This run uses the ASAP7 PDK with modified .lib files. The gates' delay, capacitance and power values were changed, so the results differ from those of the original ASAP7. The other PDK files (.lef, .gds, wire RC) are unchanged.

## src/rtl/mealy_ctx_arbiter.sv

```systemverilog
// rtl/mealy_ctx_arbiter.sv - one shared 4-state Mealy engine time-multiplexed over N round-robin requesters
module mealy_ctx_arbiter #(
    parameter int N    = 4,
    parameter int CNTW = 8,
    localparam int IDW = (N > 1) ? $clog2(N) : 1
) (
    input  logic              clk,
    input  logic              rst,
    input  logic              en,
    input  logic [N-1:0]      req,
    input  logic [N-1:0]      a,
    input  logic [N-1:0]      clr,
    output logic [N-1:0]      gnt,
    output logic              resp_valid,
    output logic [IDW-1:0]    resp_id,
    output logic              resp_z,
    output logic [1:0]        resp_state,
    output logic [2*N-1:0]    ctx_state,
    output logic [CNTW-1:0]   z_cnt
);

    typedef enum logic [1:0] {
        S0 = 2'd0,
        S1 = 2'd1,
        S2 = 2'd2,
        S3 = 2'd3
    } state_t;

    logic [2*N-1:0] ctx;
    logic [2*N-1:0] ctx_next;
    logic [IDW-1:0] ptr;
    logic [IDW-1:0] ptr_next;
    logic [IDW-1:0] gidx;
    logic [IDW-1:0] idx;
    logic [IDW:0]   sum;
    logic [N-1:0]   elig;
    logic           gfound;
    logic           a_g;
    state_t         cur_st;
    state_t         nxt_st;
    logic           step_z;

    // Gating with rst keeps gnt low for the whole reset window, not just at edges.
    assign elig = req & ~clr & {N{en & ~rst}};

    always_comb begin
        gnt    = '0;
        gidx   = '0;
        gfound = 1'b0;
        sum    = '0;
        idx    = '0;
        for (int k = 0; k < N; k++) begin
            sum = {1'b0, ptr} + (IDW+1)'(k);
            if (sum >= (IDW+1)'(N)) begin
                sum = sum - (IDW+1)'(N);
            end
            idx = sum[IDW-1:0];
            if (!gfound && elig[idx]) begin
                gfound   = 1'b1;
                gidx     = idx;
                gnt[idx] = 1'b1;
            end
        end
    end

    always_comb begin
        a_g    = a[gidx];
        cur_st = state_t'(ctx[{gidx, 1'b0} +: 2]);
        nxt_st = cur_st;
        step_z = 1'b0;
        case (cur_st)
            S0: begin
                nxt_st = a_g ? S3 : S0;
                step_z = a_g;
            end
            S1: begin
                nxt_st = a_g ? S0 : S1;
                step_z = a_g;
            end
            S2:      nxt_st = a_g ? S1 : S2;
            S3:      nxt_st = a_g ? S1 : S2;
            default: nxt_st = S0;
        endcase
    end

    // A cleared requester is never granted, so clear and advance cannot collide.
    always_comb begin
        ctx_next = ctx;
        for (int i = 0; i < N; i++) begin
            if (clr[i]) begin
                ctx_next[2*i +: 2] = S0;
            end else if (gnt[i]) begin
                ctx_next[2*i +: 2] = nxt_st;
            end
        end
    end

    always_comb begin
        ptr_next = ptr;
        if (gfound) begin
            ptr_next = (gidx == IDW'(N-1)) ? '0 : gidx + IDW'(1);
        end
    end

    always_ff @(posedge clk or posedge rst) begin
        if (rst) begin
            ctx        <= '0;
            ptr        <= '0;
            resp_valid <= 1'b0;
            resp_id    <= '0;
            resp_z     <= 1'b0;
            resp_state <= 2'd0;
            z_cnt      <= '0;
        end else begin
            ctx        <= ctx_next;
            ptr        <= ptr_next;
            resp_valid <= gfound;
            if (gfound) begin
                resp_id    <= gidx;
                resp_z     <= step_z;
                resp_state <= nxt_st;
                if (step_z && (z_cnt != {CNTW{1'b1}})) begin
                    z_cnt <= z_cnt + CNTW'(1);
                end
            end
        end
    end

    assign ctx_state = ctx;

endmodule

```

## config.mk

```make
export PLATFORM = asap7
export DESIGN_NAME = mealy_ctx_arbiter
export DESIGN_NICKNAME = d
export VERILOG_FILES = /design/src/rtl/mealy_ctx_arbiter.sv
export SDC_FILE = /design/constraint.sdc
export NUM_CORES = 1
export LEC_CHECK = 0
export BC_NLDM_LIB_FILES = /design/modified/asap7sc7p5t_AO_RVT_FF_nldm_211120.lib /design/modified/asap7sc7p5t_INVBUF_RVT_FF_nldm_220122.lib /design/modified/asap7sc7p5t_OA_RVT_FF_nldm_211120.lib /design/modified/asap7sc7p5t_SIMPLE_RVT_FF_nldm_211120.lib /design/modified/asap7sc7p5t_SEQ_RVT_FF_nldm_220123.lib
export BUFFER_PORTS_ARGS = -buffer_cell BUFx4_ASAP7_75t_R
export CORE_AREA = 1 1 9.7 9.9
export CORNER = BC
export CTS_BUF_LIST = BUFx8_ASAP7_75t_R
export CTS_CLUSTER_DIAMETER = 40
export CTS_CLUSTER_SIZE = 25
export DETAILED_ROUTE_END_ITERATION = 8
export DIE_AREA = 0 0 10.7 10.9
export PLACE_DENSITY = 0.5
export SETUP_SLACK_MARGIN = 10.0
export SYNTH_ARGS = -nofsm -noshare
export SYNTH_HDL_FRONTEND = slang
export SYNTH_SLANG_ARGS = --single-unit
```

## constraint.sdc

```tcl
# times in ps, capacitances in fF
create_clock -name clk -period 360 [get_ports clk]
set_clock_uncertainty 5 [all_clocks]
set_input_delay 36 -clock clk [delete_from_list [all_inputs] [get_ports clk]]
set_output_delay 36 -clock clk [all_outputs]
set_load 3 [all_outputs]
```

## asap7_excerpts/config.mk

```make
# Excerpt of asap7/config.mk
# The design's config.mk overrides what is set with ?=.
export DONT_USE_CELLS          = *x1p*_ASAP7* *xp*_ASAP7*
export DONT_USE_CELLS          += SDF* ICG*
export PLACE_DENSITY ?= 0.60
export MIN_ROUTING_LAYER       ?= M2
export MIN_CLK_ROUTING_LAYER   ?= M4
export MAX_ROUTING_LAYER       ?= M7
```

## asap7_excerpts/tech.lef

```lef
# Excerpt of asap7/lef/asap7_tech_1x_201209.lef
LAYER M2
  TYPE ROUTING ;
  DIRECTION HORIZONTAL ;
  WIDTH 0.018 ;
  PITCH 0.045 0.036 ;
END M2
LAYER M3
  TYPE ROUTING ;
  DIRECTION VERTICAL ;
  PITCH 0.036 ;
  WIDTH 0.018 ;
END M3
LAYER M4
  TYPE ROUTING ;
  DIRECTION HORIZONTAL ;
  PITCH 0.048 ;
  WIDTH 0.024 ;
END M4
LAYER M5
  TYPE ROUTING ;
  DIRECTION VERTICAL ;
  PITCH 0.048 ;
  WIDTH 0.024 ;
END M5
LAYER M6
  TYPE ROUTING ;
  DIRECTION HORIZONTAL ;
  PITCH 0.064 ;
  WIDTH 0.032 ;
END M6
LAYER M7
  TYPE ROUTING ;
  DIRECTION VERTICAL ;
  PITCH 0.064 ;
  WIDTH 0.032 ;
  TYPE ROUTING ;
  DIRECTION VERTICAL ;
END M7
# Excerpt of asap7/lef/asap7sc7p5t_28_R_1x_220121a.lef
SITE asap7sc7p5t
  CLASS CORE ;
  SIZE 0.054 BY 0.270 ;
END asap7sc7p5t
```

## asap7_excerpts/setRC.tcl

```tcl
# Excerpt of asap7/setRC.tcl
# kohm/um and fF/um, for estimates until the routed wires are extracted.
set_layer_rc -layer M2 -resistance 4.62311E-02 -capacitance 1.84542E-01
set_layer_rc -layer M3 -resistance 3.63251E-02 -capacitance 1.53955E-01
set_layer_rc -layer M4 -resistance 2.03083E-02 -capacitance 1.89434E-01
set_layer_rc -layer M5 -resistance 1.93005E-02 -capacitance 1.71593E-01
set_layer_rc -layer M6 -resistance 1.18619E-02 -capacitance 1.76146E-01
set_layer_rc -layer M7 -resistance 1.25311E-02 -capacitance 1.47030E-01
set_wire_rc -signal -resistance 3.23151E-02 -capacitance 1.73323E-01
set_wire_rc -clock -resistance 5.13971E-02 -capacitance 1.44549E-01
```

## asap7_excerpts/modified/cells.lib

```liberty
/* modified .lib: these are not the original PDK's values */
/* An excerpt, not the whole library; the values are the modified ones that the flow read. It holds,
   for a selection of cell families, the type with the most instances after synthesis (run 1). Some
   cells of the worst setup path after layout (run 1) are included. Some of that path's arcs have
   their delay table, with only the index points near the path's slews and loads. Further tables are
   examples, with their first few index points only. Units and nominal conditions, the same in each
   file, are given once. Other cells, attributes and tables are omitted. */
/* /design/modified/asap7sc7p5t_AO_RVT_FF_nldm_211120.lib (modified) */
library (asap7sc7p5t_AO_RVT_FF_nldm_211120) {
  delay_model : table_lookup;
  capacitive_load_unit (1,ff);
  leakage_power_unit : "1pW";
  time_unit : "1ps";
  voltage_unit : "1V";
  input_threshold_pct_fall : 50;
  input_threshold_pct_rise : 50;
  nom_voltage : 0.77;
  output_threshold_pct_fall : 50;
  output_threshold_pct_rise : 50;
  slew_lower_threshold_pct_fall : 10;
  slew_lower_threshold_pct_rise : 10;
  slew_upper_threshold_pct_fall : 90;
  slew_upper_threshold_pct_rise : 90;
  lu_table_template (delay_template_7x7_x1) {
    variable_1 : input_net_transition;
    variable_2 : total_output_net_capacitance;
  }
  power_lut_template (power_template_7x7_x1) {
    variable_1 : input_transition_time;
    variable_2 : total_output_net_capacitance;
  }
  cell (AO21x1_ASAP7_75t_R) {
    area : 0.08748;
    leakage_power () {
      value : 46.7486;
    }
    pin (Y) {
      direction : output;
      function : "(A1 * A2) + (B)";
      timing () {
        related_pin : "A1";
        timing_sense : positive_unate;
        timing_type : combinational;
        cell_rise (delay_template_7x7_x1) {
          index_1 ("5, 10, 20");
          index_2 ("0.72, 1.44");
          values ( \
            "9.72135, 11.5147", \
            "10.4135, 12.2098", \
            "11.5596, 13.3888" \
          );
        }
      }
      internal_power () {
        related_pin : "B";
        when : "(!A1 * !A2)";
        rise_power (power_template_7x7_x1) {
          index_1 ("5, 10");
          index_2 ("0.72, 1.44");
          values ( \
            "0.244143, 0.255629", \
            "0.232421, 0.241872" \
          );
        }
      }
    }
    pin (A1) {
      direction : input;
      capacitance : 0.601408;
    }
    pin (A2) {
      direction : input;
      capacitance : 0.615148;
    }
    pin (B) {
      direction : input;
      capacitance : 0.615429;
    }
  }
}
/* /design/modified/asap7sc7p5t_INVBUF_RVT_FF_nldm_220122.lib (modified) */
library (asap7sc7p5t_INVBUF_RVT_FF_nldm_211120) {
  lu_table_template (delay_template_7x7_x1) {
    variable_1 : input_net_transition;
    variable_2 : total_output_net_capacitance;
  }
  power_lut_template (power_template_7x7_x1) {
    variable_1 : input_transition_time;
    variable_2 : total_output_net_capacitance;
  }
  cell (BUFx4_ASAP7_75t_R) {
    area : 0.10206;
    pin (Y) {
      direction : output;
      function : "A";
      timing () {
        related_pin : "A";
        timing_sense : positive_unate;
        timing_type : combinational;
        cell_rise (delay_template_7x7_x1) {
          index_1 ("10, 20, 40");
          index_2 ("2.88, 5.76");
          values ( \
            "26.1205, 29.7803", \
            "30.2966, 33.841", \
            "37.2363, 40.8378" \
          );
        }
      }
    }
    pin (A) {
      direction : input;
      capacitance : 0.581966;
    }
  }
  cell (BUFx6f_ASAP7_75t_R) {
    area : 0.1458;
    leakage_power () {
      value : 232.228;
    }
    pin (Y) {
      direction : output;
      function : "A";
    }
    pin (A) {
      direction : input;
      capacitance : 1.33316;
    }
  }
  cell (INVx1_ASAP7_75t_R) {
    area : 0.04374;
    leakage_power () {
      value : 24.4622;
    }
    pin (Y) {
      direction : output;
      function : "!A";
      timing () {
        related_pin : "A";
        timing_sense : negative_unate;
        timing_type : combinational;
        cell_fall (delay_template_7x7_x1) {
          index_1 ("10, 20");
          index_2 ("0.72, 1.44");
          values ( \
            "4.61014, 6.19063", \
            "5.80429, 7.92496" \
          );
        }
      }
      internal_power () {
        related_pin : "A";
        rise_power (power_template_7x7_x1) {
          index_1 ("5, 10");
          index_2 ("0.72, 1.44, 2.88");
          values ( \
            "0.174848, 0.180077, 0.184368", \
            "0.168348, 0.171496, 0.174681" \
          );
        }
      }
    }
    pin (A) {
      direction : input;
      capacitance : 0.587996;
    }
  }
}
/* /design/modified/asap7sc7p5t_OA_RVT_FF_nldm_211120.lib (modified) */
library (asap7sc7p5t_OA_RVT_FF_nldm_211120) {
  lu_table_template (delay_template_7x7_x1) {
    variable_1 : input_net_transition;
    variable_2 : total_output_net_capacitance;
  }
  cell (OA21x2_ASAP7_75t_R) {
    area : 0.10206;
    leakage_power () {
      value : 61.5644;
    }
    pin (Y) {
      direction : output;
      function : "(A1 * B) + (A2 * B)";
      timing () {
        related_pin : "A1";
        timing_sense : positive_unate;
        timing_type : combinational;
        cell_rise (delay_template_7x7_x1) {
          index_1 ("5, 10");
          index_2 ("1.44, 2.88, 5.76");
          values ( \
            "13.5709, 15.7666, 19.5278", \
            "14.839, 17.0352, 20.7934" \
          );
        }
      }
    }
    pin (A1) {
      direction : input;
      capacitance : 0.624541;
    }
    pin (A2) {
      direction : input;
      capacitance : 0.654975;
    }
    pin (B) {
      direction : input;
      capacitance : 0.642684;
    }
  }
}
/* /design/modified/asap7sc7p5t_SIMPLE_RVT_FF_nldm_211120.lib (modified) */
library (asap7sc7p5t_SIMPLE_RVT_FF_nldm_250407) {
  lu_table_template (delay_template_7x7) {
    variable_1 : input_net_transition;
    variable_2 : total_output_net_capacitance;
  }
  cell (AND3x1_ASAP7_75t_R) {
    area : 0.08748;
    cell_leakage_power : 28.3722;
    leakage_power () {
      value : 28.3722;
    }
    pin (Y) {
      direction : output;
      function : "(A * B * C)";
      timing () {
        related_pin : "C";
        timing_sense : positive_unate;
        timing_type : combinational;
        cell_fall (delay_template_7x7) {
          index_1 ("20, 40");
          index_2 ("5.76, 11.52, 23.04");
          values ( \
            "29.1487, 42.9248, 70.3602", \
            "33.5116, 47.3178, 74.757" \
          );
        }
      }
    }
    pin (A) {
      direction : input;
      capacitance : 0.646789;
    }
    pin (B) {
      direction : input;
      capacitance : 0.606323;
    }
    pin (C) {
      direction : input;
      capacitance : 0.638963;
    }
  }
  cell (NAND2x1_ASAP7_75t_R) {
    area : 0.08748;
    cell_leakage_power : 32.13;
    leakage_power () {
      value : 32.13;
    }
    pin (Y) {
      direction : output;
      function : "(!A) + (!B)";
      timing () {
        related_pin : "A";
        timing_sense : negative_unate;
        timing_type : combinational;
        cell_rise (delay_template_7x7) {
          index_1 ("5, 10");
          index_2 ("0.72, 1.44");
          values ( \
            "6.9019, 8.68391", \
            "8.36064, 10.1533" \
          );
        }
      }
    }
    pin (A) {
      direction : input;
      capacitance : 1.01424;
    }
    pin (B) {
      direction : input;
      capacitance : 1.01572;
    }
  }
  cell (NOR2x1_ASAP7_75t_R) {
    area : 0.08748;
    cell_leakage_power : 32.5698;
    leakage_power () {
      value : 32.5698;
    }
    pin (Y) {
      direction : output;
      function : "(!A * !B)";
      timing () {
        related_pin : "A";
        timing_sense : negative_unate;
        timing_type : combinational;
        cell_rise (delay_template_7x7) {
          index_1 ("5, 10");
          index_2 ("0.72, 1.44");
          values ( \
            "8.58054, 10.9695", \
            "10.1218, 12.587" \
          );
        }
      }
    }
    pin (A) {
      direction : input;
      capacitance : 0.980496;
    }
    pin (B) {
      direction : input;
      capacitance : 0.993771;
    }
  }
  cell (OR2x2_ASAP7_75t_R) {
    area : 0.08748;
    cell_leakage_power : 51.2635;
    leakage_power () {
      value : 51.2635;
    }
    pin (Y) {
      direction : output;
      function : "(A) + (B)";
      timing () {
        related_pin : "B";
        timing_sense : positive_unate;
        timing_type : combinational;
        cell_fall (delay_template_7x7) {
          index_1 ("20, 40");
          index_2 ("2.88, 5.76");
          values ( \
            "31.2968, 36.8439", \
            "37.6415, 43.2904" \
          );
        }
      }
    }
    pin (A) {
      direction : input;
      capacitance : 0.597084;
    }
    pin (B) {
      direction : input;
      capacitance : 0.594924;
    }
  }
  cell (OR3x1_ASAP7_75t_R) {
    area : 0.08748;
    pin (Y) {
      direction : output;
      function : "(A) + (B) + (C)";
      timing () {
        related_pin : "A";
        timing_sense : positive_unate;
        timing_type : combinational;
        cell_fall (delay_template_7x7) {
          index_1 ("5, 10");
          index_2 ("1.44, 2.88, 5.76");
          values ( \
            "27.7607, 33.5024, 43.4735", \
            "29.4103, 35.1608, 45.1377" \
          );
        }
      }
    }
    pin (A) {
      direction : input;
      capacitance : 0.679843;
    }
    pin (B) {
      direction : input;
      capacitance : 0.637714;
    }
    pin (C) {
      direction : input;
      capacitance : 0.672119;
    }
  }
  cell (TIEHIx1_ASAP7_75t_R) {
    area : 0.04374;
    cell_leakage_power : 0.657283;
    leakage_power () {
      value : 0.657283;
    }
    pin (H) {
      direction : output;
      function : "1";
    }
  }
  cell (XNOR2x2_ASAP7_75t_R) {
    area : 0.16038;
    cell_leakage_power : 71.0079;
    leakage_power () {
      value : 71.0079;
    }
    pin (Y) {
      direction : output;
      function : "(A * B) + (!A * !B)";
      timing () {
        related_pin : "A";
        timing_sense : non_unate;
        timing_type : combinational;
        cell_rise (delay_template_7x7) {
          index_1 ("5, 10");
          index_2 ("1.44, 2.88, 5.76");
          values ( \
            "20.9427, 23.2327, 27.3442", \
            "22.1096, 24.4051, 28.5125" \
          );
        }
      }
    }
    pin (A) {
      direction : input;
      capacitance : 0.941549;
    }
    pin (B) {
      direction : input;
      capacitance : 0.882476;
    }
  }
}
/* /design/modified/asap7sc7p5t_SEQ_RVT_FF_nldm_220123.lib (modified) */
library (asap7sc7p5t_SEQ_RVT_FF_nldm_220123) {
  lu_table_template (delay_template_7x7) {
    variable_1 : input_net_transition;
    variable_2 : total_output_net_capacitance;
  }
  power_lut_template (passive_power_template_7x1) {
    variable_1 : input_transition_time;
  }
  cell (DFFASRHQNx1_ASAP7_75t_R) {
    area : 0.37908;
    leakage_power () {
      value : 104.869;
    }
    pin (QN) {
      direction : output;
      function : "IQN";
      timing () {
        related_pin : "CLK";
        timing_sense : non_unate;
        timing_type : rising_edge;
        cell_rise (delay_template_7x7) {
          index_1 ("10, 20");
          index_2 ("1.44, 2.88");
          values ( \
            "49.1412, 55.9651", \
            "52.3098, 59.1331" \
          );
        }
      }
    }
    pin (CLK) {
      direction : input;
      capacitance : 0.52831;
      internal_power () {
        when : "(!D * !RESETN * !SETN * !QN)";
        rise_power (passive_power_template_7x1) {
          index_1 ("5, 10");
          values ( \
            "0.52182, 0.51427" \
          );
        }
      }
    }
    pin (D) {
      direction : input;
      capacitance : 0.6546;
    }
    pin (RESETN) {
      direction : input;
      capacitance : 0.843054;
    }
    pin (SETN) {
      direction : input;
      capacitance : 1.22268;
    }
    ff (IQN,IQNN) {
      clear : "!SETN";
      clocked_on : "CLK";
      next_state : "!D";
      preset : "!RESETN";
    }
  }
}
```

The following results are with the modified .lib, not the original.
# [Word-level counts from Yosys, hierarchy flattened]
# Index checks and enable logic that the tools add are counted.
[op_classes] add_sub_neg=9 n_lt_le_gt_ge=13 n_eq_ne=5 shift=1 mux=48 bitwise=8 reduce_logical=19
[op_table] op="two-way mux 2 bit" count=19
[op_table] op="two-way mux 4 bit" count=4
[op_table] op="< comparator 2 x 3 -> 1 bit, second input constant" count=5
[op_table] op="two-way mux 1 bit" count=15
[op_table] op="OR 4 bit" count=3
[op_table] op="binary-select mux 1 bit (select 2 bit)" count=5
[op_table] op="greater-or-equal comparator 3 bit, second input constant" count=3
[op_table] op="adder 8 x 1 -> 8 bit, second input constant" count=1
[op_table] op="AND 4 bit" count=2
[op_table] op="demux 1 bit (select 2 bit)" count=4
[op_table] op="greater-or-equal comparator 2 x 1 -> 1 bit, second input constant" count=4
[op_table] op="logical AND 1 bit" count=8
[op_table] op="inequality test 8 bit, second input constant" count=1
[op_table] op="nonzero test 2 bit" count=4
[op_table] op="indexed part select 8 x 4 -> 2 bit" count=1
[op_table] op="subtractor 2 x 1 -> 2 bit, second input constant" count=4
[op_table] op="adder 2 x 2 -> 3 bit, second input constant" count=2
[op_table] op="== test 2 bit, second input constant" count=3
[op_table] op="case mux 2 bit (3 select lines)" count=1
[op_table] op="inverter 4 bit" count=1
[op_table] op="OR reduction 2 bit" count=2
[op_table] op="adder 2 x 1 -> 3 bit, second input constant" count=1
[op_table] op="greater-or-equal comparator 2 x 3 -> 1 bit, second input constant" count=1
[op_table] op="zero test 1 bit" count=3
[op_table] op="other kinds (6)" count=6
[totals] ff_bits=24 out_inout_bits=26 elab_cells=113

# [Depth between registers and ports, before layout]
# Gate-level depths: netlist (run 1).
[depth] ltp_word=21 depth_mapped=10 ltp_nobuf=9

# [Worst setup path after synthesis (run 1)]
# Ideal clock, no wire load.
[synth_path] kind="register -> register" startpoint="register ptr[1]" endpoint="register z_cnt[2]" t_arrival_ps=253.6 t_required_ps=337.1 path_slack_ps=83.4 stages_incl_launch_ff=10 synth_period_minus_slack_ps=276.6 path_cell_list="DFFASRHQNx1 > BUFx6f > OR5x1 > AND3x1 > OAI21x1 > AO221x1 > AND2x4 > NAND2x2 > OR5x1 > XNOR2x1"
[synth_via] elab_chain_len=20 elab_cells_between_ends=46 classes_between="add/sub: 7; order compare: 4; eq/ne: 1; shift: 1; mux: 23; reduce/logical: 10"
[synth_lines] element="start: declaration" line_no="31" source="logic [IDW-1:0] ptr;"
[synth_lines] element="start signal: assignment" line_no="116" source="ptr <= ptr_next;"
[synth_lines] element="branches (longest 19 deep; another with adder 2 x 1 -> 3 bit)"
[synth_lines] element="AND reduction 2 bit (no source line) (*)"
[synth_lines] element="end signal: assignment" line_no="123" source="z_cnt <= z_cnt + CNTW'(1);"
[synth_lines] element="end: declaration" line_no="19" source="output logic [CNTW-1:0] z_cnt"
# Every way passes the cells marked *. The select of a mux whose other input is x is not followed.
# A chain may end at the register's enable or synchronous reset.

# [Worst setup path in the final report (run 1)]
[layout_path] startpoint="register ptr[1]" endpoint="output gnt[2]"
[layout_via] elab_chain_len=14 elab_cells_between_ends=59 classes_between="add/sub: 7; order compare: 12; mux: 27; bitwise: 3; reduce/logical: 10"
[layout_lines] element="branches (longest 13 deep; another with adder 2 x 1 -> 3 bit)"
[layout_lines] element="two-way mux 4 bit (*)" line_no="58" source="if (!gfound && elig[idx]) begin"
[layout_lines] element="end: declaration" line_no="13" source="output logic [N-1:0] gnt,"
# Marks and branches as above.

# [Cells and area after synthesis (run 1), for the excerpt's cell types]
[synth_cell_usage] cell="INVx1" count=39 total_area_um2=1.706
[synth_cell_usage] cell="DFFASRHQNx1" count=24 total_area_um2=9.098
[synth_cell_usage] cell="AO21x1" count=14 total_area_um2=1.225
[synth_cell_usage] cell="AND3x1" count=9 total_area_um2=0.787
[synth_cell_usage] cell="OA21x2" count=6 total_area_um2=0.612
[synth_cell_usage] cell="OR2x2" count=6 total_area_um2=0.525
[synth_cell_usage] cell="OR3x1" count=5 total_area_um2=0.437
[synth_cell_usage] cell="XNOR2x2" count=4 total_area_um2=0.642
[synth_cell_usage] cell="NOR2x1" count=4 total_area_um2=0.350
[synth_cell_usage] cell="NAND2x1" count=3 total_area_um2=0.262
[synth_cell_usage] cell="BUFx6f" count=1 total_area_um2=0.146
[synth_cell_usage] cell="TIEHIx1" count=1 total_area_um2=0.044
[synth_cell_usage] cell="other types (22)" count=49 total_area_um2=5.847
[synth_cell_usage] cell="all cells" count=165 total_area_um2=21.680

# [Slew, load and delay along the final worst setup path (run 1)]
# With extracted wires. A load is pins plus wire; the timer also models wire resistance, so a delay can differ from the table's value at that load.
[layout_path_start] kind="register -> output" launch_clk_at_ps=47.2
[layout_path_arcs] cell="DFFASRHQNx1" arc="CLK -> QN" edges="rise -> rise" input_wire_delay_ps=0.0 input_transition_ps=17.9 load_cap_fF=1.69 arc_delay_ps=52.8
[layout_path_arcs] cell="BUFx3" arc="A -> Y" edges="rise -> rise" input_wire_delay_ps=0.1 input_transition_ps=23.4 load_cap_fF=5.60 arc_delay_ps=27.8
[layout_path_arcs] cell="INVx1" arc="A -> Y" edges="rise -> fall" input_wire_delay_ps=0.3 input_transition_ps=19.9 load_cap_fF=1.41 arc_delay_ps=7.8
[layout_path_arcs] cell="OR3x1" arc="A -> Y" edges="fall -> fall" input_wire_delay_ps=0.1 input_transition_ps=9.4 load_cap_fF=1.92 arc_delay_ps=31.1
[layout_path_arcs] cell="AND3x1" arc="C -> Y" edges="fall -> fall" input_wire_delay_ps=0.1 input_transition_ps=20.2 load_cap_fF=5.81 arc_delay_ps=28.9
[layout_path_arcs] cell="OR2x2" arc="B -> Y" edges="fall -> fall" input_wire_delay_ps=0.7 input_transition_ps=33.5 load_cap_fF=3.20 arc_delay_ps=36.0
[layout_path_arcs] cell="INVx1" arc="A -> Y" edges="fall -> rise" input_wire_delay_ps=0.6 input_transition_ps=18.0 load_cap_fF=2.59 arc_delay_ps=11.1
[layout_path_arcs] cell="BUFx4" arc="A -> Y" edges="rise -> rise" input_wire_delay_ps=0.4 input_transition_ps=15.5 load_cap_fF=3.12 arc_delay_ps=28.6
[layout_path_end] t_arrival_ps=273.9 t_required_ps=319.0 path_slack_ps=45.1

The following results are with the modified .lib, not the original.
==> results of run 1 <==
==> cell usage after synthesis (2+ instances only) <==
library cell	instances
OR5x1	2
OA211x2	2
OAI21x1	3
NOR2x1	4
OR3x1	5
AND3x1	9
OA21x2	6
XNOR2x1	2
INVx1	39
AO21x1	14
DFFASRHQNx1	24
XNOR2x2	4
INVx3	2
AND4x2	5
AOI21x1	2
NAND2x1	3
OR4x1	5
AOI22x1	2
OR2x2	6
AND2x4	2
AND2x2	8
AO221x1	4
==> worst paths after layout <==
kind                            start           end
setup / recovery               ptr[1]        gnt[2]
hold / removal                    rst  ctx_state[6]
setup reg to reg               ptr[1]      z_cnt[2]
hold reg to reg            resp_id[1]    resp_id[1]
max in group asynchronous         rst      z_cnt[1]
min in group clk               clr[3]  ctx_state[6]
==> flip-flops by register name, indices dropped and copies added, names as in the netlist <==
signal	count
resp_z	1
resp_valid	1
ctx_state	8
z_cnt	8
ptr	2
resp_id	2
resp_state	2
==> cell usage in the layout, fill, tap and decap left out, types with 2 or more instances in the layout <==
master	count
OAI21x1	3
INVx3	2
NAND2x1	3
OA211x2	2
AND2x2	8
OR2x2	6
XNOR2x2	4
OR4x1	5
AND4x2	5
INVx1	39
AOI22x1	2
AO21x1	14
AO221x1	4
XNOR2x1	2
AOI21x1	2
BUFx8	3
OR3x1	5
OR5x1	2
BUFx4	40
NOR2x1	4
TIEHIx1	24
DFFASRHQNx1	24
OA21x2	6
AND2x4	2
AND3x1	9
==> per-stage QoR <==
step | instances | setup slack (ps) | total power (W) | util, % | instance area [µm²]
6_report | 295 | 45.1 | 0.000495 | 38.9 | 29.1
4_1_cts | 295 | 46.5 | 0.000497 | 38.9 | 29.1
2_1_floorplan | 188 | 83.4 | 0.000329 | - | 22.7
3_3_place_gp | 291 | 49.7 | 0.000403 | 38.2 | 28.5
3_5_place_dp | 291 | 46.2 | 0.000403 | 38.2 | 28.5
5_1_grt | 295 | 39.3 | 0.000505 | 38.9 | 29.1
==> area by class of cell <==
type | count | area, µm² | area share [%]
clock buffer | 3 | 0.525 | 1.81
clock inverter | 1 | 0.0583 | 0.201
inverter | 41 | 1.85 | 6.37
multi-input combinational | 97 | 10.5 | 36.0
sequential | 24 | 9.10 | 31.3
tap | 64 | 1.87 | 6.42
tie | 24 | 1.05 | 3.61
timing repair buffer | 41 | 4.17 | 14.3
==> kinds of logic after synthesis <==
family	after synthesis	synth area share, %
simple gates	54	24.5
other cells	1	0.202
buf+inv	43	9.62
compound gates	36	18.4
flops	24	42.0
xor+xnor	7	5.31
==> power by group through the flow <==
stage / Combinational [W] / Sequential [W] / Clock, W
floorplan: 0.000135 / 0.000194 / 0
global placement: 0.000207 / 0.000197 / 0
detailed placement: 0.000206 / 0.000197 / 0
CTS: 0.000207 / 0.000193 / 0.0000974
global route: 0.000212 / 0.000194 / 0.0000991
finish: 0.000205 / 0.000193 / 0.0000965
==> per-layer routing <==
metal	vias up	wire, µm	track usage (%)	part of all wire, %
M7	-	0	0	0
M6	0	0	0	0
M5	0	26	2.41	5.5
M4	30	35	1.13	7.4
M3	106	214	8.92	45
M2	914	195	12.3	41
M1	654	-	-	-
==> flow_summary.rst, run 1 <==
.. list-table::
   :header-rows: 1

   * - Metric
     - Value
   * - Number of nets at the end of the flow
     - 247
   * - Global route overflow
     - 0
   * - Switching part of the total
     - 25.5%
   * - Crit path depth
     - 7
   * - Pin count of the biggest net entering global routing
     - 29
   * - Transition at the pin with the smallest max-transition slack
     - 54.9 ps
   * - Total Routing Usage GR
     - 5.02%
   * - Dominant register cell in the synthesized netlist
     - DFFASRHQNx1
   * - Skew-Pair Late Insertion Delay
     - 48 ps
   * - Required time of the critical path
     - 319 ps
   * - Number of fill cells
     - 385
   * - Largest stage delay, worst path
     - 53 ps
   * - Count of nets left with antenna violations after detail routing
     - 0
   * - Slowest stage cell, crit path
     - DFFASRHQNx1
   * - Vert. Die Dim
     - 10.9 µm
   * - Average instance area after synthesis
     - 0.131 µm²
   * - Crit path cell chain
     - BUFx3, INVx1, OR3x1, AND3x1, OR2x2, INVx1, BUFx4
   * - CTS H-tree lvls
     - 1
   * - Die width
     - 10.7 µm
   * - Last weighted congestion value of the routability-driven placer
     - 0.524
   * - Via Count
     - 1,704
   * - Crit path time final
     - 315 ps
   * - Combined area of all synthesized cells
     - 21.7 µm²
   * - Distinct cell type count after synthesis
     - 34
   * - Drt wl/cell
     - 1.60 µm
   * - Share of synthesized flip-flops with an asynchronous set or reset
     - 100%
   * - IO Pins
     - 41
   * - Max_cap viols
     - 0
   * - Number of antenna repair diodes
     - 0
   * - Post-route clock period utilization
     - 87.5%
   * - Share of the synthesized area in the top cell type
     - 42.0%
   * - Final-layout worst hold slack
     - -0.873 ps
   * - Dominant cell type by area after synthesis
     - DFFASRHQNx1
   * - Number of port buffers
     - 40
   * - Critical Setup Path Class
     - flip-flop to output port
   * - Largest vdd supply drop
     - 4.21 mV
   * - HP Class
     - input port to async pin
   * - Synth-to-layout area growth
     - 34.1%
   * - Number of iterations in the first detailed-routing pass
     - 4
   * - Worst path most repeated cell
     - INVx1
   * - Clock transition time at the flip-flop clock pins of the worst setup and hold paths
     - 18 ps
   * - Fin Setup TNS
     - 0 ps
   * - CTS Buffer Depth
     - 2
   * - Count of final setup violators
     - 0
   * - Placeable core region
     - 74.6 µm²
   * - Number of flip-flops and latches in the synthesized netlist
     - 24
   * - Violated checks
     - hold timing
   * - Post-synthesis sequential area ratio
     - 42.0%
   * - NetSw
     - 0.000126 W
   * - Worst rel slew slack
     - 82.8%
   * - Total wire length
     - 471 µm
   * - Dominant delay contributor by cell family on the critical path
     - simple AND/OR/NAND/NOR gates
   * - Number of DRC violations after detailed routing
     - 0
   * - Reg2reg setup slack
     - 84 ps
   * - Peak clock frequency supported by timing
     - 3.18 GHz
   * - Dominant cells by area after synthesis
     - DFFASRHQNx1 42%, INVx1 7.9%, AO21x1 5.6%
   * - Cell internal pwr
     - 0.000369 W
   * - Wire length of the first global-routing pass
     - 744 µm
   * - Crit path arrival time
     - 274 ps
   * - Post-detailed-placement half-perimeter wirelength
     - 382 µm
   * - Fraction of power consumed by the clock network
     - 19.5%
   * - Count of final hold-check violations
     - 6
   * - Status
     - finished with violations
   * - Worst-path maximum fanout
     - 7
   * - Setup repair bufs after CTS
     - 0
   * - Share of cells above drive strength 1
     - 35.9%
   * - Sequential power share
     - 38.9%
   * - Cells after Synth
     - 165
   * - Post-CTS sizing
     - 0
   * - Number of global-route vias before repair
     - 1,542
   * - Type of destination of the critical path
     - output port
   * - Hold-fix buffers, CTS
     - 0
   * - Pwr Density
     - 17,000 nW/µm²
   * - Routed via count divided by cell count
     - 5.78
   * - Pins over their slew limit
     - 0
   * - TritonCTS clock tree
     - done
   * - Total clock buffers created by CTS
     - 3
   * - Floorplan die area
     - 117 µm²
   * - Root buffer cell
     - BUFx8
   * - Reg2Reg Depth
     - 10
   * - Critical path buffers and inverters
     - 4
   * - Critical Path Start Type
     - flip-flop
   * - Floorplan row count
     - 32
   * - Starting DRC count in detailed routing
     - 62
   * - Unrepaired setup endpoints after global routing
     - false
   * - Synthesis warning total
     - 1
   * - Pleak
     - 10.1 nW
   * - Initial cell density of the core
     - 29.0%
   * - Combinational share of power
     - 41.5%
   * - Sink Count
     - 24
Power figures use the tool's default switching activity.
==> inputs of run 2 (changes only) <==
--- a/config.mk
+++ b/config.mk
@@ -14,7 +14,7 @@
 export CTS_CLUSTER_SIZE = 25
 export DETAILED_ROUTE_END_ITERATION = 8
 export DIE_AREA = 0 0 10.7 10.9
-export PLACE_DENSITY = 0.5
+export PLACE_DENSITY = 0.52
 export SETUP_SLACK_MARGIN = 10.0
 export SYNTH_ARGS = -nofsm -noshare
 export SYNTH_HDL_FRONTEND = slang
==> constraint.sdc (replaced) <==
# times in ps, capacitances in fF
create_clock -name clk -period 260 [get_ports clk]
set_clock_uncertainty 5 [all_clocks]
set_input_delay 26 -clock clk [delete_from_list [all_inputs] [get_ports clk]]
set_output_delay 26 -clock clk [all_outputs]
set_load 3 [all_outputs]
The following results are with the modified .lib, not the original.
==> run 2 against run 1 <==
The run ends with setup timing unresolved. First-iteration DRC count shrank 29%. Die area is the same. Sequential share of layout area shrank 3.3 points. Highest routed layer unchanged.
==> flow_summary.rst, run 2 (synthesis gave the netlist of run 1 again) <==
.. list-table::
   :header-rows: 1

   * - Metric
     - Value
   * - Pin count of the biggest net entering global routing
     - 16 (-45%)
   * - Pleak
     - 13.6 nW (+34%)
   * - Drt wl/cell
     - 1.50 µm (-5.9%)
   * - Reg2Reg Depth
     - 10 (unchanged)
   * - Number of nets at the end of the flow
     - 278 (+13%)
   * - Launching element of the worst setup path
     - ptr[1]
   * - Max_cap viols
     - 0 (unchanged)
   * - Pwr Density
     - 23,000 nW/µm² (+35%)
   * - Clock transition time at the flip-flop clock pins of the worst setup and hold paths
     - 18 ps (about the same)
   * - Status
     - finished with violations
   * - Total clock buffers created by CTS
     - 3 (unchanged)
   * - Post-detailed-placement half-perimeter wirelength
     - 403 µm (+5.5%)
   * - CTS Buffer Depth
     - 2 (unchanged)
   * - Largest vdd supply drop
     - 4.93 mV (+17%)
   * - Highest-count cells in the layout ignoring fill and taps
     - 36 x BUFx4, 34 x INVx1, 27 x BUFx3
   * - Vert. Die Dim
     - 10.9 µm (unchanged)
   * - Post-route clock period utilization
     - 109%
   * - Global route overflow
     - 0 (unchanged)
   * - Type of destination of the critical path
     - flip-flop
   * - Number of global-route vias before repair
     - 1,693 (+9.8%)
   * - Starting DRC count in detailed routing
     - 44 (-29%)
   * - Last weighted congestion value of the routability-driven placer
     - 0.549 (+4.8%)
   * - Share of cells above drive strength 1
     - 46.6% (+11 points)
   * - Peak clock frequency supported by timing
     - 3.52 GHz
   * - Floorplan row count
     - 32 (unchanged)
   * - Total wire length
     - 490 µm (+4.0%)
   * - Pins over their slew limit
     - 0 (unchanged)
   * - Count of final hold-check violations
     - 0 (-6)
   * - Crit path arrival time
     - 313 ps (+40 ps)
   * - Required time of the critical path
     - 289 ps (-30 ps)
   * - Skew-Pair Late Insertion Delay
     - 48 ps (about the same)
   * - Final critical-path setup slack
     - -24.0 ps (-69.1 ps)
   * - Worst flop-to-flop path startpoint
     - ptr[1]
   * - Total Routing Usage GR
     - 5.19% (+0.16 points)
   * - Worst rel slew slack
     - 85.2% (+2.4 points)
   * - Critical Path Start Type
     - flip-flop
   * - Hold-fix buffers, CTS
     - 0 (unchanged)
   * - Synth-to-layout area growth
     - 50.2%
   * - CTS H-tree lvls
     - 1 (unchanged)
   * - Fin Setup TNS
     - -324 ps (-324 ps)
   * - Crit path time final
     - 284 ps
   * - Critical Setup Path Class
     - flip-flop to flip-flop
   * - Number of antenna repair diodes
     - 0 (unchanged)
   * - Via Count
     - 1,794 (+5.3%)
   * - Routed via count divided by cell count
     - 5.50 (-4.7%)
   * - TritonCTS clock tree
     - done
   * - End of the worst register-to-register path
     - z_cnt[3]
   * - Count of nets left with antenna violations after detail routing
     - 0 (unchanged)
   * - Number of DRC violations after detailed routing
     - 0 (unchanged)
   * - Initial cell density of the core
     - 29.0% (unchanged)
   * - Unrepaired setup endpoints after global routing
     - true
   * - Total power
     - 0.000747 W (+51%)
   * - Count of final setup violators
     - 21 (+21)
   * - Transition at the pin with the smallest max-transition slack
     - 47.4 ps (-7.54 ps)
   * - Floorplan die area
     - 117 µm² (unchanged)
   * - Violated checks
     - setup timing
   * - Number of port buffers
     - 40 (unchanged)
   * - IO Pins
     - 41 (unchanged)
   * - Placeable core region
     - 74.6 µm² (unchanged)
   * - Sink Count
     - 24 (unchanged)
   * - Root buffer cell
     - BUFx8
   * - Reg2reg setup slack
     - -24 ps (-108 ps)
   * - HP Class
     - input port to async pin
   * - Most common cell after layout, fill and taps aside
     - BUFx4
   * - Worst Setup Slack post-DPL
     - -15.7 ps (-61.9 ps)
   * - Wire length of the first global-routing pass
     - 774 µm (+4.0%)
   * - Number of iterations in the first detailed-routing pass
     - 2 (-2)
   * - Worst-path maximum fanout
     - 5 (-2)
   * - Die width
     - 10.7 µm (unchanged)
==> run 2: cell types whose count changed in the layout (fill, tap and decap cells not counted), moves of 2 or more <==
cell	change
BUFx4	-4
BUFx6f	+9
AND2x4	+2
AND2x2	-2
BUFx3	+26
INVx2	+4
INVx1	-5
==> run 2: where the power goes <==
group	internal [W]	switching, W
clock network	0.0000882	0.0000483
registers	0.000243	0.0000197
logic	0.000231	0.000116
==> run 2: final cells by class <==
type,count,area [µm²]
sequential,24,9.10
clock inverter,1,0.0875
fill,412,42.1
tie,24,1.05
clock buffer,3,0.525
inverter,41,1.92
multi-input combinational,97,10.7
timing repair buffer,72,7.35
tap,64,1.87
==> run 2: how the worst max path moves through the flow <==
stage / end / slack, ps / depth (start not counted)
5_1_grt: z_cnt[3] / -29 / 10
3_5_place_dp: z_cnt[3] / -16 / 10
3_3_place_gp: z_cnt[3] / -13 / 9
2_1_floorplan: z_cnt[2] / -13 / 9
4_1_cts: z_cnt[3] / -26 / 10
6_report: z_cnt[3] / -24 / 10
==> run 2: routing by layer <==
layer | share of wire (%) | up-vias | GRT usage [%] | wire [µm]
M1 | - | 717 | - | -
M2 | 38 | 957 | 11.5 | 188
M3 | 49 | 85 | 10.1 | 241
M4 | 5.3 | 35 | 0.921 | 26
M5 | 6.9 | 0 | 2.90 | 34
M6 | 0 | 0 | 0 | 0
M7 | 0 | - | 0 | 0
==> run 2: worst max-delay path: stages (launching register included) <==
cell and delay (ps):
DFFASRHQNx1 53, OR5x1 44, AND3x1 20, OAI21x1 12, BUFx6f 20, BUFx6f 17
AO221x1 17, AND2x4 17, NAND2x2 8, OR4x1 32, XNOR2x2 22
==> run 2: stage by stage <==
stage | util, % | hold slack, ps | std cells | area, µm²
after CTS | 43.1 | 1.64 | 322 | 32.1
after global placement | 40.1 | 37.2 | 307 | 29.9
after global routing | 43.6 | 2.78 | 326 | 32.6
after floorplan | - | 15.0 | 188 | 22.7
final | 43.6 | 2.02 | 326 | 32.6
after detailed placement | 40.1 | 37.4 | 307 | 29.9
==> run 2: what timing repair did <==
| action | CTS | global route |
|---|---|---|
| pin swaps | 16 | 7 |
| setup endpoints to repair | 21 | 23 |
| setup buffers | 11 | 4 |
| resized for setup | 24 | 1 |
| gates cloned | 0 | 0 |
==> inputs of run 3 (changes only) <==
==> constraint.sdc (replaced) <==
# times in ps, capacitances in fF
create_clock -name clk -period 260 [get_ports clk]
set_clock_uncertainty 5 [all_clocks]
set_input_delay 52 -clock clk [delete_from_list [all_inputs] [get_ports clk]]
set_output_delay 52 -clock clk [all_outputs]
set_load 3 [all_outputs]
The following results are with the modified .lib, not the original.
==> run 3 against run 2 <==
The run still ends with setup timing unresolved. Combinational power shrank 4%. Worst setup slack got worse by 13 ps. Global-route usage up 0.26 points. Sequential share of layout area down 0.11 points. Worst hold slack better by 29 ps. Sequential power is essentially flat. Critical path type is now flip-flop to output port.
==> flow_summary.rst, run 3 (synthesis gave the netlist of run 1 again) <==
.. list-table::
   :header-rows: 1

   * - Metric
     - Value
   * - End of the worst register-to-register path
     - z_cnt[3]
   * - Post-route clock period utilization
     - 114% (+4.9 points)
   * - Die width
     - 10.7 µm (unchanged)
   * - Worst-path maximum fanout
     - 5 (unchanged)
   * - Number of antenna repair diodes
     - 0 (unchanged)
   * - Vert. Die Dim
     - 10.9 µm (unchanged)
   * - Reg2reg setup slack
     - -20 ps (+4 ps)
   * - Pins over their slew limit
     - 0 (unchanged)
   * - Starting DRC count in detailed routing
     - 60 (+36%)
   * - Transition at the pin with the smallest max-transition slack
     - 45.6 ps (-1.75 ps)
   * - Number of global-route vias before repair
     - 1,773 (+4.7%)
   * - Number of placed instances, taps included
     - 315 (+2.6%)
   * - Sink Count
     - 24 (unchanged)
   * - Drt wl/cell
     - 1.53 µm (+2.0%)
   * - Pin count of the biggest net entering global routing
     - 14 (-2)
   * - Most common cell after layout, fill and taps aside
     - BUFx4
   * - Final non-filler cell total
     - 326 (unchanged)
   * - Number of iterations in the first detailed-routing pass
     - 3 (+1)
   * - Share of cells above drive strength 1
     - 46.9% (+0.38 points)
   * - Global route overflow
     - 0 (unchanged)
   * - Max_cap viols
     - 0 (unchanged)
   * - Number of nets at the end of the flow
     - 278 (unchanged)
   * - Number of DRC violations after detailed routing
     - 0 (unchanged)
   * - Number of fill cells
     - 426 (+3.4%)
   * - Pleak
     - 13.4 nW (-1.7%)
   * - IO Pins
     - 41 (unchanged)
   * - Total wire length
     - 500 µm (+2.0%)
   * - Type of destination of the critical path
     - output port
   * - Required time of the critical path
     - 203 ps (-86 ps)
   * - Worst flop-to-flop path startpoint
     - ptr[1]
   * - Synth-to-layout area growth
     - 50.8%
   * - Fin Setup TNS
     - -298 ps (+26.2 ps)
   * - Total power
     - 0.000727 W (-2.8%)
   * - Status
     - finished with violations
   * - Highest-count cells in the layout ignoring fill and taps
     - 37 x BUFx4, 34 x INVx1, 29 x BUFx3
   * - Count of final hold-check violations
     - 0 (unchanged)
   * - Final critical-path setup slack
     - -36.8 ps (-12.8 ps)
   * - Critical Setup Path Class
     - flip-flop to output port
   * - Routed via count divided by cell count
     - 5.61 (+2.0%)
   * - Clock transition time at the flip-flop clock pins of the worst setup and hold paths
     - 17 ps (about the same)
   * - Via Count
     - 1,829 (+2.0%)
   * - Violated checks
     - setup timing
   * - Reg2Reg Depth
     - 10 (unchanged)
   * - Placeable core region
     - 74.6 µm² (unchanged)
   * - Largest vdd supply drop
     - 5.87 mV (+19%)
   * - Pwr Density
     - 22,200 nW/µm² (-3.2%)
   * - Final-layout worst hold slack
     - 31.0 ps (+29.0 ps)
   * - Area occupied by multi-input gates
     - 11.1 µm² (+4.1%)
   * - Root buffer cell
     - BUFx8
   * - Worst Setup Slack post-DPL
     - -49.1 ps (-33.4 ps)
   * - Count of final setup violators
     - 20 (-4.8%)
   * - Count of nets left with antenna violations after detail routing
     - 0 (unchanged)
   * - Crit path arrival time
     - 240 ps (-74 ps)
   * - Total clock buffers created by CTS
     - 3 (unchanged)
   * - Hold-fix buffers, CTS
     - 0 (unchanged)
   * - Critical Path Start Type
     - flip-flop
   * - Floorplan die area
     - 117 µm² (unchanged)
   * - Total Routing Usage GR
     - 5.45% (+0.26 points)
   * - CTS H-tree lvls
     - 1 (unchanged)
   * - Last weighted congestion value of the routability-driven placer
     - 0.557 (+1.4%)
   * - Launching element of the worst setup path
     - ptr[1]
   * - Post-detailed-placement half-perimeter wirelength
     - 415 µm (+3.0%)
   * - Wire length of the first global-routing pass
     - 823 µm (+6.3%)
   * - Peak clock frequency supported by timing
     - 3.37 GHz (-4.3%)
   * - Skew-Pair Late Insertion Delay
     - 47 ps (about the same)
   * - Combined flip-flop and latch cell area
     - 9.10 µm² (unchanged)
   * - HP Class
     - input port to async pin
   * - Crit path time final
     - 297 ps (+12.8 ps)
   * - Number of port buffers
     - 40 (unchanged)
   * - TritonCTS clock tree
     - done
   * - CTS Buffer Depth
     - 2 (unchanged)
   * - Unrepaired setup endpoints after global routing
     - true
   * - Floorplan row count
     - 32 (unchanged)
   * - Initial cell density of the core
     - 29.0% (unchanged)
   * - Worst rel slew slack
     - 85.7% (+0.55 points)
run 3: changes by cell type in the layout (fill, tap and decap cells not counted), sizes merged:
cell | previous run | this run
OAI21 | 3 | 4
BUF | 75 | 74
run 3: power breakdown:
| part | internal (W) | total (W) | switching [W] |
|---|---|---|---|
| Clock | 0.0000868 | 0.000131 | 0.0000439 |
| Combinational | 0.000217 | 0.000333 | 0.000116 |
| Sequential | 0.000243 | 0.000263 | 0.0000195 |
| Total | 0.000547 | 0.000727 | 0.000179 |
run 3: stage by stage:
step / util [%] / instance area, µm²
global placement: 41.3 / 30.8
detailed placement: 41.3 / 30.8
CTS: 43.7 / 32.6
global route: 43.8 / 32.7
floorplan: - / 22.9
finish: 43.8 / 32.7
run 3: cell type report:
class / instances / area share, %
multi-input combinational: 98 / 33.9
sequential: 24 / 27.8
timing repair buffer: 71 / 21.5
inverter: 41 / 5.98
tap: 64 / 5.71
tie: 24 / 3.21
clock buffer: 3 / 1.61
clock inverter: 1 / 0.178
run 3: routing by layer:
metal / vias to the layer above / GRT usage, % / wire, µm / share of wire (%)
M1: 719 / - / - / -
M2: 983 / 13.0 / 207 / 41
M3: 99 / 9.96 / 229 / 46
M4: 28 / 1.67 / 35 / 7.0
M5: 0 / 2.12 / 27 / 5.4
M6: 0 / 0 / 0 / 0
M7: - / 0 / 0 / 0
run 3: worst max-delay path by stage:
stage | endpoint | slack [ps] | depth (start not counted)
final | gnt[2] | -37 | 7
after global routing | gnt[2] | -43 | 7
after detailed placement | z_cnt[3] | -49 | 9
after CTS | gnt[2] | -38 | 7
after floorplan | z_cnt[2] | -13 | 9
after global placement | z_cnt[3] | -46 | 9
run 3: what timing repair did:
item                       CTS  global route
setup buffers                6             0
setup endpoints to repair   17            22
resized for setup           15             1
pin swaps                   19             9
cloned                       1             0
run 3: worst max-delay path, stage by stage, from the launching register on:
cell and delay, ps:
DFFASRHQNx1 53, BUFx3 24, INVx2 5, OR3x1 32, AND3x4 29, OR2x6 27
INVx3 5, BUFx6f 16
